--- config.mk ---
export PLATFORM = asap7
export DESIGN_NAME = shift_req_arbiter
export DESIGN_NICKNAME = d
export VERILOG_FILES = /design/src/rtl/shift_req_arbiter.sv
export SDC_FILE = /design/constraint.sdc
export NUM_CORES = 1
export LEC_CHECK = 0
export ABC_AREA = 1
export ABC_CLOCK_PERIOD_IN_PS = 1000
export BUFFER_PORTS_ARGS = -buffer_cell BUFx4_ASAP7_75t_R
export CAP_MARGIN = 10
export CORE_MARGIN = 1
export CORE_UTILIZATION = 45
export CORNER = TC
export DETAILED_ROUTE_END_ITERATION = 10
export GPL_TIMING_DRIVEN = 0
export PLACE_DENSITY = 0.65
export SETUP_SLACK_MARGIN = 30.0
export SYNTH_ARGS = -nofsm -noshare
export SYNTH_HDL_FRONTEND = slang
export SYNTH_SLANG_ARGS = --single-unit
--- constraint.sdc ---
# times in ps, capacitances in fF
create_clock -name clk -period 1000 [get_ports clk]
set_clock_uncertainty 20 [all_clocks]
set_input_delay 100 -clock clk [delete_from_list [all_inputs] [get_ports clk]]
set_output_delay 100 -clock clk [all_outputs]
set_load 10 [all_outputs]
--- src/rtl/shift_req_arbiter.sv ---
// Round-robin arbiter sharing one registered barrel shifter among NREQ requesters.
// One request in flight at a time: IDLE grants, SHIFT computes, RESP holds the result.
module shift_req_arbiter #(
   parameter int unsigned WIDTH = 4,
   parameter int unsigned SHW   = 2,
   parameter int unsigned NREQ  = 4,
   parameter int unsigned IDW   = 2
) (
   input  logic                  clk,
   input  logic                  rst_n,
   input  logic [NREQ-1:0]       req_valid,
   output logic [NREQ-1:0]       req_ready,
   input  logic [NREQ*WIDTH-1:0] req_data,
   input  logic [NREQ*SHW-1:0]   req_shift,
   input  logic [NREQ-1:0]       req_dir,
   output logic                  rsp_valid,
   input  logic                  rsp_ready,
   output logic [WIDTH-1:0]      rsp_data,
   output logic [IDW-1:0]        rsp_id,
   output logic                  busy
);

   typedef enum logic [1:0] {StIdle, StShift, StResp} state_e;

   state_e             state_q, state_d;
   logic [IDW-1:0]     rr_ptr_q, rr_ptr_d;
   logic [WIDTH-1:0]   op_data_q, op_data_d;
   logic [SHW-1:0]     op_shift_q, op_shift_d;
   logic               op_dir_q, op_dir_d;
   logic [IDW-1:0]     op_id_q, op_id_d;
   logic [WIDTH-1:0]   rsp_data_q, rsp_data_d;
   logic [IDW-1:0]     rsp_id_q, rsp_id_d;
   logic               rsp_valid_q, rsp_valid_d;

   logic [2*NREQ-1:0]  req_rot;
   logic               found;
   logic [IDW:0]       grant_sum;
   logic [IDW-1:0]     grant_id;
   logic [NREQ-1:0]    grant;
   logic [WIDTH-1:0]   shift_res;

   // Rotate the doubled valid vector so bit 0 is the requester at rr_ptr.
   always_comb begin
      req_rot   = {req_valid, req_valid} >> rr_ptr_q;
      found     = 1'b0;
      grant_sum = '0;
      for (int i = 0; i < int'(NREQ); i++) begin
         if (!found && req_rot[i]) begin
            found     = 1'b1;
            grant_sum = (IDW+1)'(rr_ptr_q) + (IDW+1)'(i);
         end
      end
      if (grant_sum >= (IDW+1)'(NREQ)) begin
         grant_sum = grant_sum - (IDW+1)'(NREQ);
      end
      grant_id = grant_sum[IDW-1:0];
      grant    = found ? (NREQ'(1) << grant_id) : '0;
   end

   assign shift_res = op_dir_q ? (op_data_q << op_shift_q) : (op_data_q >> op_shift_q);

   always_comb begin
      state_d     = state_q;
      rr_ptr_d    = rr_ptr_q;
      op_data_d   = op_data_q;
      op_shift_d  = op_shift_q;
      op_dir_d    = op_dir_q;
      op_id_d     = op_id_q;
      rsp_data_d  = rsp_data_q;
      rsp_id_d    = rsp_id_q;
      rsp_valid_d = rsp_valid_q;
      req_ready   = '0;
      unique case (state_q)
         StIdle: begin
            req_ready = rst_n ? grant : '0;
            if (found) begin
               op_data_d  = req_data[grant_id*WIDTH +: WIDTH];
               op_shift_d = req_shift[grant_id*SHW +: SHW];
               op_dir_d   = req_dir[grant_id];
               op_id_d    = grant_id;
               rr_ptr_d   = (grant_id == IDW'(NREQ - 1)) ? '0 : grant_id + 1'b1;
               state_d    = StShift;
            end
         end
         StShift: begin
            rsp_data_d  = shift_res;
            rsp_id_d    = op_id_q;
            rsp_valid_d = 1'b1;
            state_d     = StResp;
         end
         StResp: begin
            if (rsp_ready) begin
               rsp_valid_d = 1'b0;
               state_d     = StIdle;
            end
         end
         default: state_d = StIdle;
      endcase
   end

   always_ff @(posedge clk) begin
      if (!rst_n) begin
         state_q     <= StIdle;
         rr_ptr_q    <= '0;
         op_data_q   <= '0;
         op_shift_q  <= '0;
         op_dir_q    <= 1'b0;
         op_id_q     <= '0;
         rsp_data_q  <= '0;
         rsp_id_q    <= '0;
         rsp_valid_q <= 1'b0;
      end else begin
         state_q     <= state_d;
         rr_ptr_q    <= rr_ptr_d;
         op_data_q   <= op_data_d;
         op_shift_q  <= op_shift_d;
         op_dir_q    <= op_dir_d;
         op_id_q     <= op_id_d;
         rsp_data_q  <= rsp_data_d;
         rsp_id_q    <= rsp_id_d;
         rsp_valid_q <= rsp_valid_d;
      end
   end

   assign rsp_valid = rsp_valid_q;
   assign rsp_data  = rsp_data_q;
   assign rsp_id    = rsp_id_q;
   assign busy      = (state_q != StIdle);

endmodule

======== After elaboration in Yosys (flattened, before gate mapping) ========
Cells that the tools add are included.
Widths: inputs -> output; s select.
word-level totals
  flip-flop bits (word level) ............. 20
  output and inout bits ................... 12
  logic and storage cells ................. 60
cells by class
  add/sub/neg operators ................... 5
  order comparisons ....................... 2
  eq/ne operators ......................... 5
  shifts and indexed selects .............. 6
  muxes and demuxes ....................... 21
  reductions and logical operators ........ 12
operators by type and width
  cell                 count
  $mux 4               4
  $shiftx 16x5->4      1
  $mux 2               5
  $mux 3               3
  $shiftx 8x4->2       1
  $shr 8x2->4          1
  $add 2x2->3 const B  2
  $mux 1               6
  $pmux 2 s3           1
  $reduce_and 2->1     3
  $eq 2x2->1 const B   2
  $ne 2x2->1 const B   2
  $reduce_bool 2->1    2
  $shl 1x2->4 const A  1
  $shl 4x2->4          1
  $shr 4x2->4          1
  $add 2x1->3 const B  1
  $ge 3x3->1 const B   1
  $logic_and 1x1->1    3
  $logic_not 1->1      3
  $lt 2x3->1 const B   1
  $add 2x1->2 const B  1
  $bmux 1 s2           1
  $eq 2x1->1 const B   1
  other kinds (3)      3

======== Longest topological paths before layout ========
Gate-level depths: netlist (run 1).
  depth after elaboration ................. 17
  mapped depth ............................ 12
  mapped depth without buffers ............ 11

======== Worst setup path before layout (run 1) ========
OpenSTA, ideal clock, no wires.
  path kind ............................... input to output
  start ................................... in req_valid[0]
  end ..................................... out req_ready[1]
  arrival time ............................ 329.4 ps
  required time ........................... 880.0 ps
  setup slack ............................. 550.6 ps
  stages on the path ...................... 9
  cell sequence ........................... NAND2x1 INVx1 NOR2x2 NAND2x1 NAND2x1 NAND2x2 OAI21x1 INVx2 AND3x1
on the way
  word-level cells in the longest chain between the ends .. 17
  elaborated cells on any way between the ends .. 22
ends and longest elaborated chain
  what                                              line    RTL
  start: declaration                                11      input logic [NREQ-1:0] req_valid,
  $shr 8x2->4 (*)                                   44      req_rot = {req_valid, req_valid} >> rr_ptr_q;
  $mux 1                                            48      if (!found && req_rot[i]) begin
  $logic_not 1->1                                   48
  $logic_and 1x1->1                                 48
  $mux 1                                            48
  $logic_not 1->1                                   48
  $logic_and 1x1->1                                 48
  $mux 1                                            48
  $logic_not 1->1                                   48
  $logic_and 1x1->1                                 48
  $mux 3                                            48
  $ge 3x3->1 / $sub 2x1->2 (equally long branches)  53, 54
  $mux 2                                            53      if (grant_sum >= (IDW+1)'(NREQ)) begin
  $shl 1x2->4                                       57      grant = found ? (NREQ'(1) << grant_id) : '0;
  $mux 4 (*)                                        57
  $mux 4 (*)                                        75      req_ready = rst_n ? grant : '0;
  $mux 4 (*)                                        73      unique case (state_q)
  end: declaration                                  12      output logic [NREQ-1:0] req_ready,
Every way passes the cells marked *; elsewhere a longest branch is shown, timed or not.

======== Worst setup path after layout (run 1) ========
  start ................................... reg rr_ptr_q[0]
  end ..................................... out req_ready[2]
on the way
  word-level cells in the longest chain between the ends .. 17
  elaborated cells on any way between the ends .. 25
ends and longest elaborated chain
  what                                              line    RTL
  start: declaration                                26      logic [IDW-1:0] rr_ptr_q, rr_ptr_d;
  start signal: assignment                          114     rr_ptr_q <= rr_ptr_d;
  $shr 8x2->4                                       44
  $mux 1                                            48
  $logic_not 1->1                                   48
  $logic_and 1x1->1                                 48
  $mux 1                                            48
  $logic_not 1->1                                   48
  $logic_and 1x1->1                                 48
  $mux 1                                            48
  $logic_not 1->1                                   48
  $logic_and 1x1->1                                 48
  $mux 3                                            48
  $ge 3x3->1 / $sub 2x1->2 (equally long branches)  53, 54
  $mux 2                                            53
  $shl 1x2->4                                       57
  $mux 4 (*)                                        57
  $mux 4 (*)                                        75
  $mux 4 (*)                                        73
Marks and branches as above.

==> flow_metrics.env, run 1 <==
export IMPL_startpoint="rr_ptr_q[0]"
export IMPL_holdBufCountCts=0
export IMPL_core_um2=58.8
export IMPL_dr_pass1_iters=2
export IMPL_setup_viol=0
export IMPL_internal_power_w=0.000117
export IMPL_min_period_ps=513
export IMPL_wirelength_um=509
export IMPL_relSlewSlack=0.702
export IMPL_final_cells=345
export IMPL_hold_end="rsp_data[0]"
export IMPL_synth_area_top_cells="DFFHQNx1 (21%), AOI21x1 (12%), OAI21x1 (10%)"
export IMPL_pre_cts_ws_ps=506
export IMPL_reg2reg_from="rr_ptr_q[0]"
export IMPL_cts_tree="done"
export IMPL_crit_path_start_kind="flop"
export IMPL_crit_path_max_fanout=10
export IMPL_dieWidth_um=9.84
export IMPL_dp_cells=342
export IMPL_slowest_delay_ps=81
export IMPL_hp_start="rsp_data[0]"
export IMPL_grt_pass1_wl_um=870
export IMPL_yosysTopAreaCell="DFFHQNx1"
export IMPL_leakage_nw=27.7
export IMPL_dp_hpwl_um=433
export IMPL_initial_core_util=0.470
export IMPL_insertedDiodeCount=0
export IMPL_drv_cap=0
export IMPL_ctsResizeCount=0
export IMPL_ant_nets=0
export IMPL_drc=0
export IMPL_cp_required_ps=880
export IMPL_vias=2118
export IMPL_drt_iter0_drc=21
export IMPL_cts_max_path_buffers=2
export IMPL_async_flop_share=0
export IMPL_worstMarginPinSlew_ps=95.2
export IMPL_rows=28
export IMPL_syn_avg_cell_area_um2=0.115
export IMPL_clk_pin_slew_ps=33
export IMPL_drv_slew=0
export IMPL_ctsHtreeMaxLevel=1
export IMPL_rsz0062_at_grt="false"
export IMPL_vias_per_cell=6.14
export IMPL_pwr_share_clk=0.038
export IMPL_cp_num_buf_inv=2
export IMPL_cts_root_buffer="BUFx2"
export IMPL_worst_slack_ps=487
export IMPL_final_util=0.582
export IMPL_drive_above_1_share=0.332
export IMPL_hold_viol=0
export IMPL_portBuffers=46
export IMPL_syn_area_um2=27.7
export IMPL_overflow=0
export IMPL_pwr_density_cell_mw_per_mm2=7790
export IMPL_synth_commonest_cells="INVx1 (29), AOI21x1 (28), OAI21x1 (24), NAND2x1 (23), NOR2x1 (23)"
export IMPL_combinationalPowerShare=0.796
export IMPL_crit_chain="BUFx6f, AND2x2, NOR2x1, NAND2x1, NAND2x1, NOR2x1, AOI21x1, NAND2x2, AND3x1, BUFx4"
export IMPL_p_seq_frac=0.166
export IMPL_hp_class="reg -> reg"
export IMPL_synth_most_common_cell="INVx1"
export IMPL_grt_max_degree=11
export IMPL_track_usage=0.0672
export IMPL_clock_sinks=20
export IMPL_p_switching_w=0.000150
export IMPL_path_class="reg -> out"
export IMPL_gp_congestion=0.521
export IMPL_yosysSeqAreaShare=0.211
export IMPL_yosysUniqueCellTypes=27
export IMPL_cp_slowest_cell="DFFHQNx1"
export IMPL_synthToLayoutAreaGrowth_pct=23.7
export IMPL_fmax_mhz=1950
export IMPL_ff2ff_path_depth=12
export IMPL_grt_pass1_vias=2055
export IMPL_cts_made_buffers=3
export IMPL_arrival_ps=393
export IMPL_status="completed"
export IMPL_die_y_um=9.84
export IMPL_synth_top_area_share=0.211
export IMPL_clock_latency_ps=45
export IMPL_yosys_warnings=1
export IMPL_syn_nets=275
export IMPL_postCtsSetupBuffers=0
export IMPL_period_share=0.513
export IMPL_worstSetupEndpointType="output port"
export IMPL_setup_tns_ps=0
export IMPL_min_path_cells=1
export IMPL_r2r_end="op_data_q[3]"
export IMPL_swShare=0.563
export IMPL_ys_ff_latch=20
export IMPL_r2r_setup_slack_ps=624
export IMPL_dieArea_um2=96.8
export IMPL_num_nets_final=326
export IMPL_vdd_ir_drop_max_mv=2.16
export IMPL_netlist_instances=240
export IMPL_critical_path_top_delay_family="simple AND/OR/NAND/NOR gates"
export IMPL_timing_hold_ws_ps=41.1
export IMPL_wl_per_cell_um=1.48
export IMPL_ys_flop_type="DFFHQNx1"
export IMPL_io_pins=47
-- kinds of logic after synthesis --
family                 after synthesis  share of synthesized area
AO/OA/AOI/OAI                       91                      0.363
XOR/XNOR                             1                    0.00580
buffers and inverters               43                     0.0891
flip-flops                          20                      0.211
AND/OR/NAND/NOR                     85                      0.332
-- worst max-delay path by stage --
stage	endpoint	slack [ps]	cells past startpoint
6_report	req_ready[2]	487	10
3_5_place_dp	req_ready[3]	506	11
2_1_floorplan	req_ready[1]	551	9
4_1_cts	req_ready[3]	484	10
3_3_place_gp	req_ready[3]	507	11
5_1_grt	req_ready[1]	469	10
-- per-stage QoR --
| stage | area (um2) | total power (W) |
|---|---|---|
| final | 34.2 | 0.000267 |
| after global routing | 34.2 | 0.000279 |
| after CTS | 34.2 | 0.000269 |
| after detailed placement | 34.0 | 0.000259 |
| after global placement | 34.0 | 0.000259 |
| after floorplan | 27.7 | 0.000231 |
-- worst register-to-register path, stage by stage (launching register included) --
cell,delay (ps)
DFFHQNx1,79
NAND2x1,39
INVx1,27
NOR2x2,18
NAND2x1,17
NOR2x1,15
NAND2x1,18
NAND2x2,24
BUFx3,42
NAND3x1,18
AOI21x1,15
NOR2x1,18
AOI21x1,14
-- per-layer routing --
layer,share of wire,vias to the layer above,routed length (um),global-route usage
M7,0,-,0,0
M6,0,0,0,0
M5,0.057,0,29,0.0291
M4,0.075,29,38,0.0200
M3,0.44,99,226,0.126
M2,0.42,1092,214,0.153
M1,-,898,-,-
-- power by group through the flow --
stage               Sequential, W  Combinational, W  Clock [W]
global route            0.0000448          0.000223  0.0000108
floorplan               0.0000449          0.000186          0
CTS                     0.0000444          0.000214  0.0000103
detailed placement      0.0000456          0.000214          0
global placement        0.0000456          0.000213          0
finish                  0.0000443          0.000212  0.0000100
-- cell type report --
cell class | instances | area (um2)
Fill cell | 366 | 24.6
Clock buffer | 3 | 0.219
Inverter | 33 | 1.50
Tap cell | 56 | 1.63
Timing Repair Buffer | 46 | 4.69
Multi-Input combinational cell | 177 | 19.4
Sequential cell | 20 | 5.83
Buffer | 10 | 0.962
-- layout by cell type (no fill, tap or decap), drive strengths merged --
cell type / count
NAND2: 29
NOR3: 1
OAI22: 1
OA21: 14
AO21: 19
OR2: 1
AND3: 7
OAI21: 24
BUF: 59
NAND3: 13
DFFHQN: 20
AOI21: 28
OA211: 3
AND4: 1
NOR2: 29
AOI221: 1
XOR2: 1
INV: 33
AND2: 2
AOI211: 1
OR3: 2
-- sequential cells by signal (all words and copies together) (netlist names) --
name,count
op_shift_q,2
rsp_valid,1
state_q,2
rr_ptr_q,2
op_data_q,4
op_id_q,2
rsp_data,4
op_dir_q,1
rsp_id,2
No activity file was read; power rests on OpenSTA's default activity.
==> inputs of run 2 (changes only) <==
--- a/config.mk
+++ b/config.mk
@@ -5,8 +5,8 @@
 export SDC_FILE = /design/constraint.sdc
 export NUM_CORES = 1
 export LEC_CHECK = 0
-export ABC_AREA = 1
-export ABC_CLOCK_PERIOD_IN_PS = 1000
+export ABC_AREA = 0
+export ABC_CLOCK_PERIOD_IN_PS = 480
 export BUFFER_PORTS_ARGS = -buffer_cell BUFx4_ASAP7_75t_R
 export CAP_MARGIN = 10
 export CORE_MARGIN = 1
@@ -14,7 +14,7 @@
 export CORNER = TC
 export DETAILED_ROUTE_END_ITERATION = 10
 export GPL_TIMING_DRIVEN = 0
-export PLACE_DENSITY = 0.65
+export PLACE_DENSITY = 0.68
 export SETUP_SLACK_MARGIN = 30.0
 export SYNTH_ARGS = -nofsm -noshare
 export SYNTH_HDL_FRONTEND = slang
==> constraint.sdc (replaced) <==
# times in ps, capacitances in fF
create_clock -name clk -period 480 [get_ports clk]
set_clock_uncertainty 20 [all_clocks]
set_input_delay 48 -clock clk [delete_from_list [all_inputs] [get_ports clk]]
set_output_delay 48 -clock clk [all_outputs]
set_load 10 [all_outputs]
==> flow_metrics.env, run 2 <==
export IMPL_status="completed"
export IMPL_ys_flop_type="DFFHQNx1"
export IMPL_hold_viol=0
export IMPL_overflow=0
export IMPL_grt_pass1_wl_um=686
export IMPL_track_usage=0.0756
export IMPL_power_w=0.000180
export IMPL_swShare=0.368
export IMPL_routedLengthm2_um=150
export IMPL_rsz0062_at_grt="false"
export IMPL_syn_nets=199
export IMPL_syn_area_um2=18.9
export IMPL_syn_avg_cell_area_um2=0.115
export IMPL_ant_nets=0
export IMPL_pre_cts_ws_ps=143
export IMPL_wl_m4_um=53
export IMPL_cts_max_path_buffers=2
export IMPL_period_share=0.769
export IMPL_final_util=0.630
export IMPL_cts_tree="done"
export IMPL_drive_above_1_share=0.427
export IMPL_synth_commonest_cells="AO21x1 (30), AND3x1 (25), DFFHQNx1 (20), INVx1 (20), AND2x2 (13)"
export IMPL_p_switching_w=0.0000664
export IMPL_ys_ff_latch=20
export IMPL_synth_top_area_share=0.309
export IMPL_worst_slack_ps=111
export IMPL_p_seq_frac=0.368
export IMPL_netlist_instances=164
export IMPL_final_common_cell="BUFx4"
export IMPL_vias_per_cell=6.42
export IMPL_drv_slew=0
export IMPL_clock_sinks=20
export IMPL_worstMarginPinSlew_ps=60.5
export IMPL_yosysSeqAreaShare=0.309
export IMPL_drt_iter0_drc=8
export IMPL_ctsResizeCount=0
export IMPL_path_class="reg -> out"
export IMPL_wirelength_um=408
export IMPL_grt_max_degree=12
export IMPL_wl_m3_um=190
export IMPL_cp_required_ps=412
export IMPL_clk_pin_slew_ps=34
export IMPL_rows=23
export IMPL_dr_pass1_iters=2
export IMPL_crit_path_start_kind="flop"
export IMPL_relSlewSlack=0.811
export IMPL_final_cell_mix="BUFx4 (45), AO21x1 (30), AND3x1 (25)"
export IMPL_yosysTopAreaCell="DFFHQNx1"
export IMPL_multiInputGateArea_um2=11.4
export IMPL_dieWidth_um=8.48
export IMPL_setup_tns_ps=0
export IMPL_postCtsSetupBuffers=0
export IMPL_vdd_ir_drop_max_mv=1.87
export IMPL_dp_hpwl_um=346
export IMPL_crit_path_max_fanout=10
export IMPL_drv_cap=0
export IMPL_cts_made_buffers=3
export IMPL_min_period_ps=369
export IMPL_yosysUniqueCellTypes=26
export IMPL_combinationalPowerShare=0.493
export IMPL_core_um2=39.9
export IMPL_io_pins=47
export IMPL_holdBufCountCts=0
export IMPL_clock_latency_ps=46
export IMPL_min_path_cells=3
export IMPL_setup_viol=0
export IMPL_drc=0
export IMPL_synthToLayoutAreaGrowth_pct=33.2
export IMPL_arrival_ps=301
export IMPL_synth_area_top_cells="DFFHQNx1 (31%), AO21x1 (14%), AND3x1 (12%)"
export IMPL_initial_core_util=0.473
export IMPL_worstSetupEndpointType="output port"
export IMPL_vias=1662
export IMPL_insertedDiodeCount=0
export IMPL_synth_most_common_cell="AO21x1"
export IMPL_portBuffers=45
export IMPL_yosys_warnings=1
export IMPL_fmax_mhz=2710
export IMPL_pwr_share_clk=0.139
export IMPL_dieArea_um2=71.9
export IMPL_fill_cells=247
export IMPL_wl_per_cell_um=1.58
export IMPL_async_flop_share=0
export IMPL_gp_congestion=0.549
export IMPL_internal_power_w=0.000114
export IMPL_hp_class="in -> reg"
export IMPL_num_nets_final=249
export IMPL_die_y_um=8.48
export IMPL_grt_pass1_vias=1583
export IMPL_leakage_nw=22.6
export IMPL_pwr_density_cell_mw_per_mm2=7170
export IMPL_seq_area_um2=5.83
export IMPL_cts_root_buffer="BUFx2"
export IMPL_ctsHtreeMaxLevel=1
export IMPL_ff2ff_path_depth=7
==> run 2: changes by cell type in the layout (fill, tap and decap cells not counted), sizes merged, moves of 7 or more <==
cell / delta
OAI21: -22
AO221: +8
NOR2: -26
NAND2: -24
AOI21: -26
AND2: +12
OA21: -12
NAND3: -12
OA211: +7
INV: -11
AO21: +11
AND3: +18
==> run 2: final timing paths <==
path,start,to,slack [ps]
setup / recovery,rr_ptr_q[0],req_ready[1],111
hold / removal,rsp_ready,state_q[1],10
setup reg to reg,rr_ptr_q[0],op_dir_q,192
hold reg to reg,rsp_valid,rsp_valid,39
==> run 2: critical path, cell delays in order, from the launching register on <==
cell and delay, ps:
DFFHQNx1 73, NAND2x1 22, OA211x2 32, OA22x2 32
BUFx3 31, AND3x1 27, BUFx4 35
==> run 2: cell type report <==
type                            count  area share
Buffer                              9      0.0278
Clock buffer                        4      0.0133
Inverter                           22      0.0394
Multi-Input combinational cell    113       0.452
Sequential cell                    20       0.232
Tap cell                           46      0.0533
Timing Repair Buffer               45       0.183
==> run 2: kinds of logic after synthesis <==
family | count (synthesis) | share of synthesized area
flip-flops | 20 | 0.309
AND/OR/NAND/NOR | 53 | 0.254
AO/OA/AOI/OAI | 60 | 0.347
buffers and inverters | 31 | 0.0896
==> run 2: power groups by stage <==
stage / Clock [W] / Combinational (W) / Sequential (W)
finish: 0.0000250 / 0.0000889 / 0.0000663
global placement: 0 / 0.0000884 / 0.0000684
CTS: 0.0000254 / 0.0000894 / 0.0000663
floorplan: 0 / 0.0000697 / 0.0000679
detailed placement: 0 / 0.0000891 / 0.0000685
global route: 0.0000269 / 0.0000928 / 0.0000667
==> run 2: per-stage QoR <==
stage | std cells | hold WS (ps) | cell area (um2)
finish | 259 | 10.4 | 25.2
global route | 259 | 5.99 | 25.2
CTS | 259 | 8.77 | 25.2
detailed placement | 255 | 38.7 | 24.8
global placement | 255 | 38.4 | 24.8
floorplan | 164 | 36.5 | 18.9
==> run 2: metal layers <==
| layer | global-route usage | vias to the layer above | part of all wire |
|---|---|---|---|
| M2 | 0.143 | 866 | 0.37 |
| M1 | - | 684 | - |
| M6 | 0 | 0 | 0 |
| M5 | 0.0300 | 0 | 0.032 |
| M7 | 0 | - | 0 |
| M3 | 0.155 | 102 | 0.47 |
| M4 | 0.0417 | 10 | 0.13 |
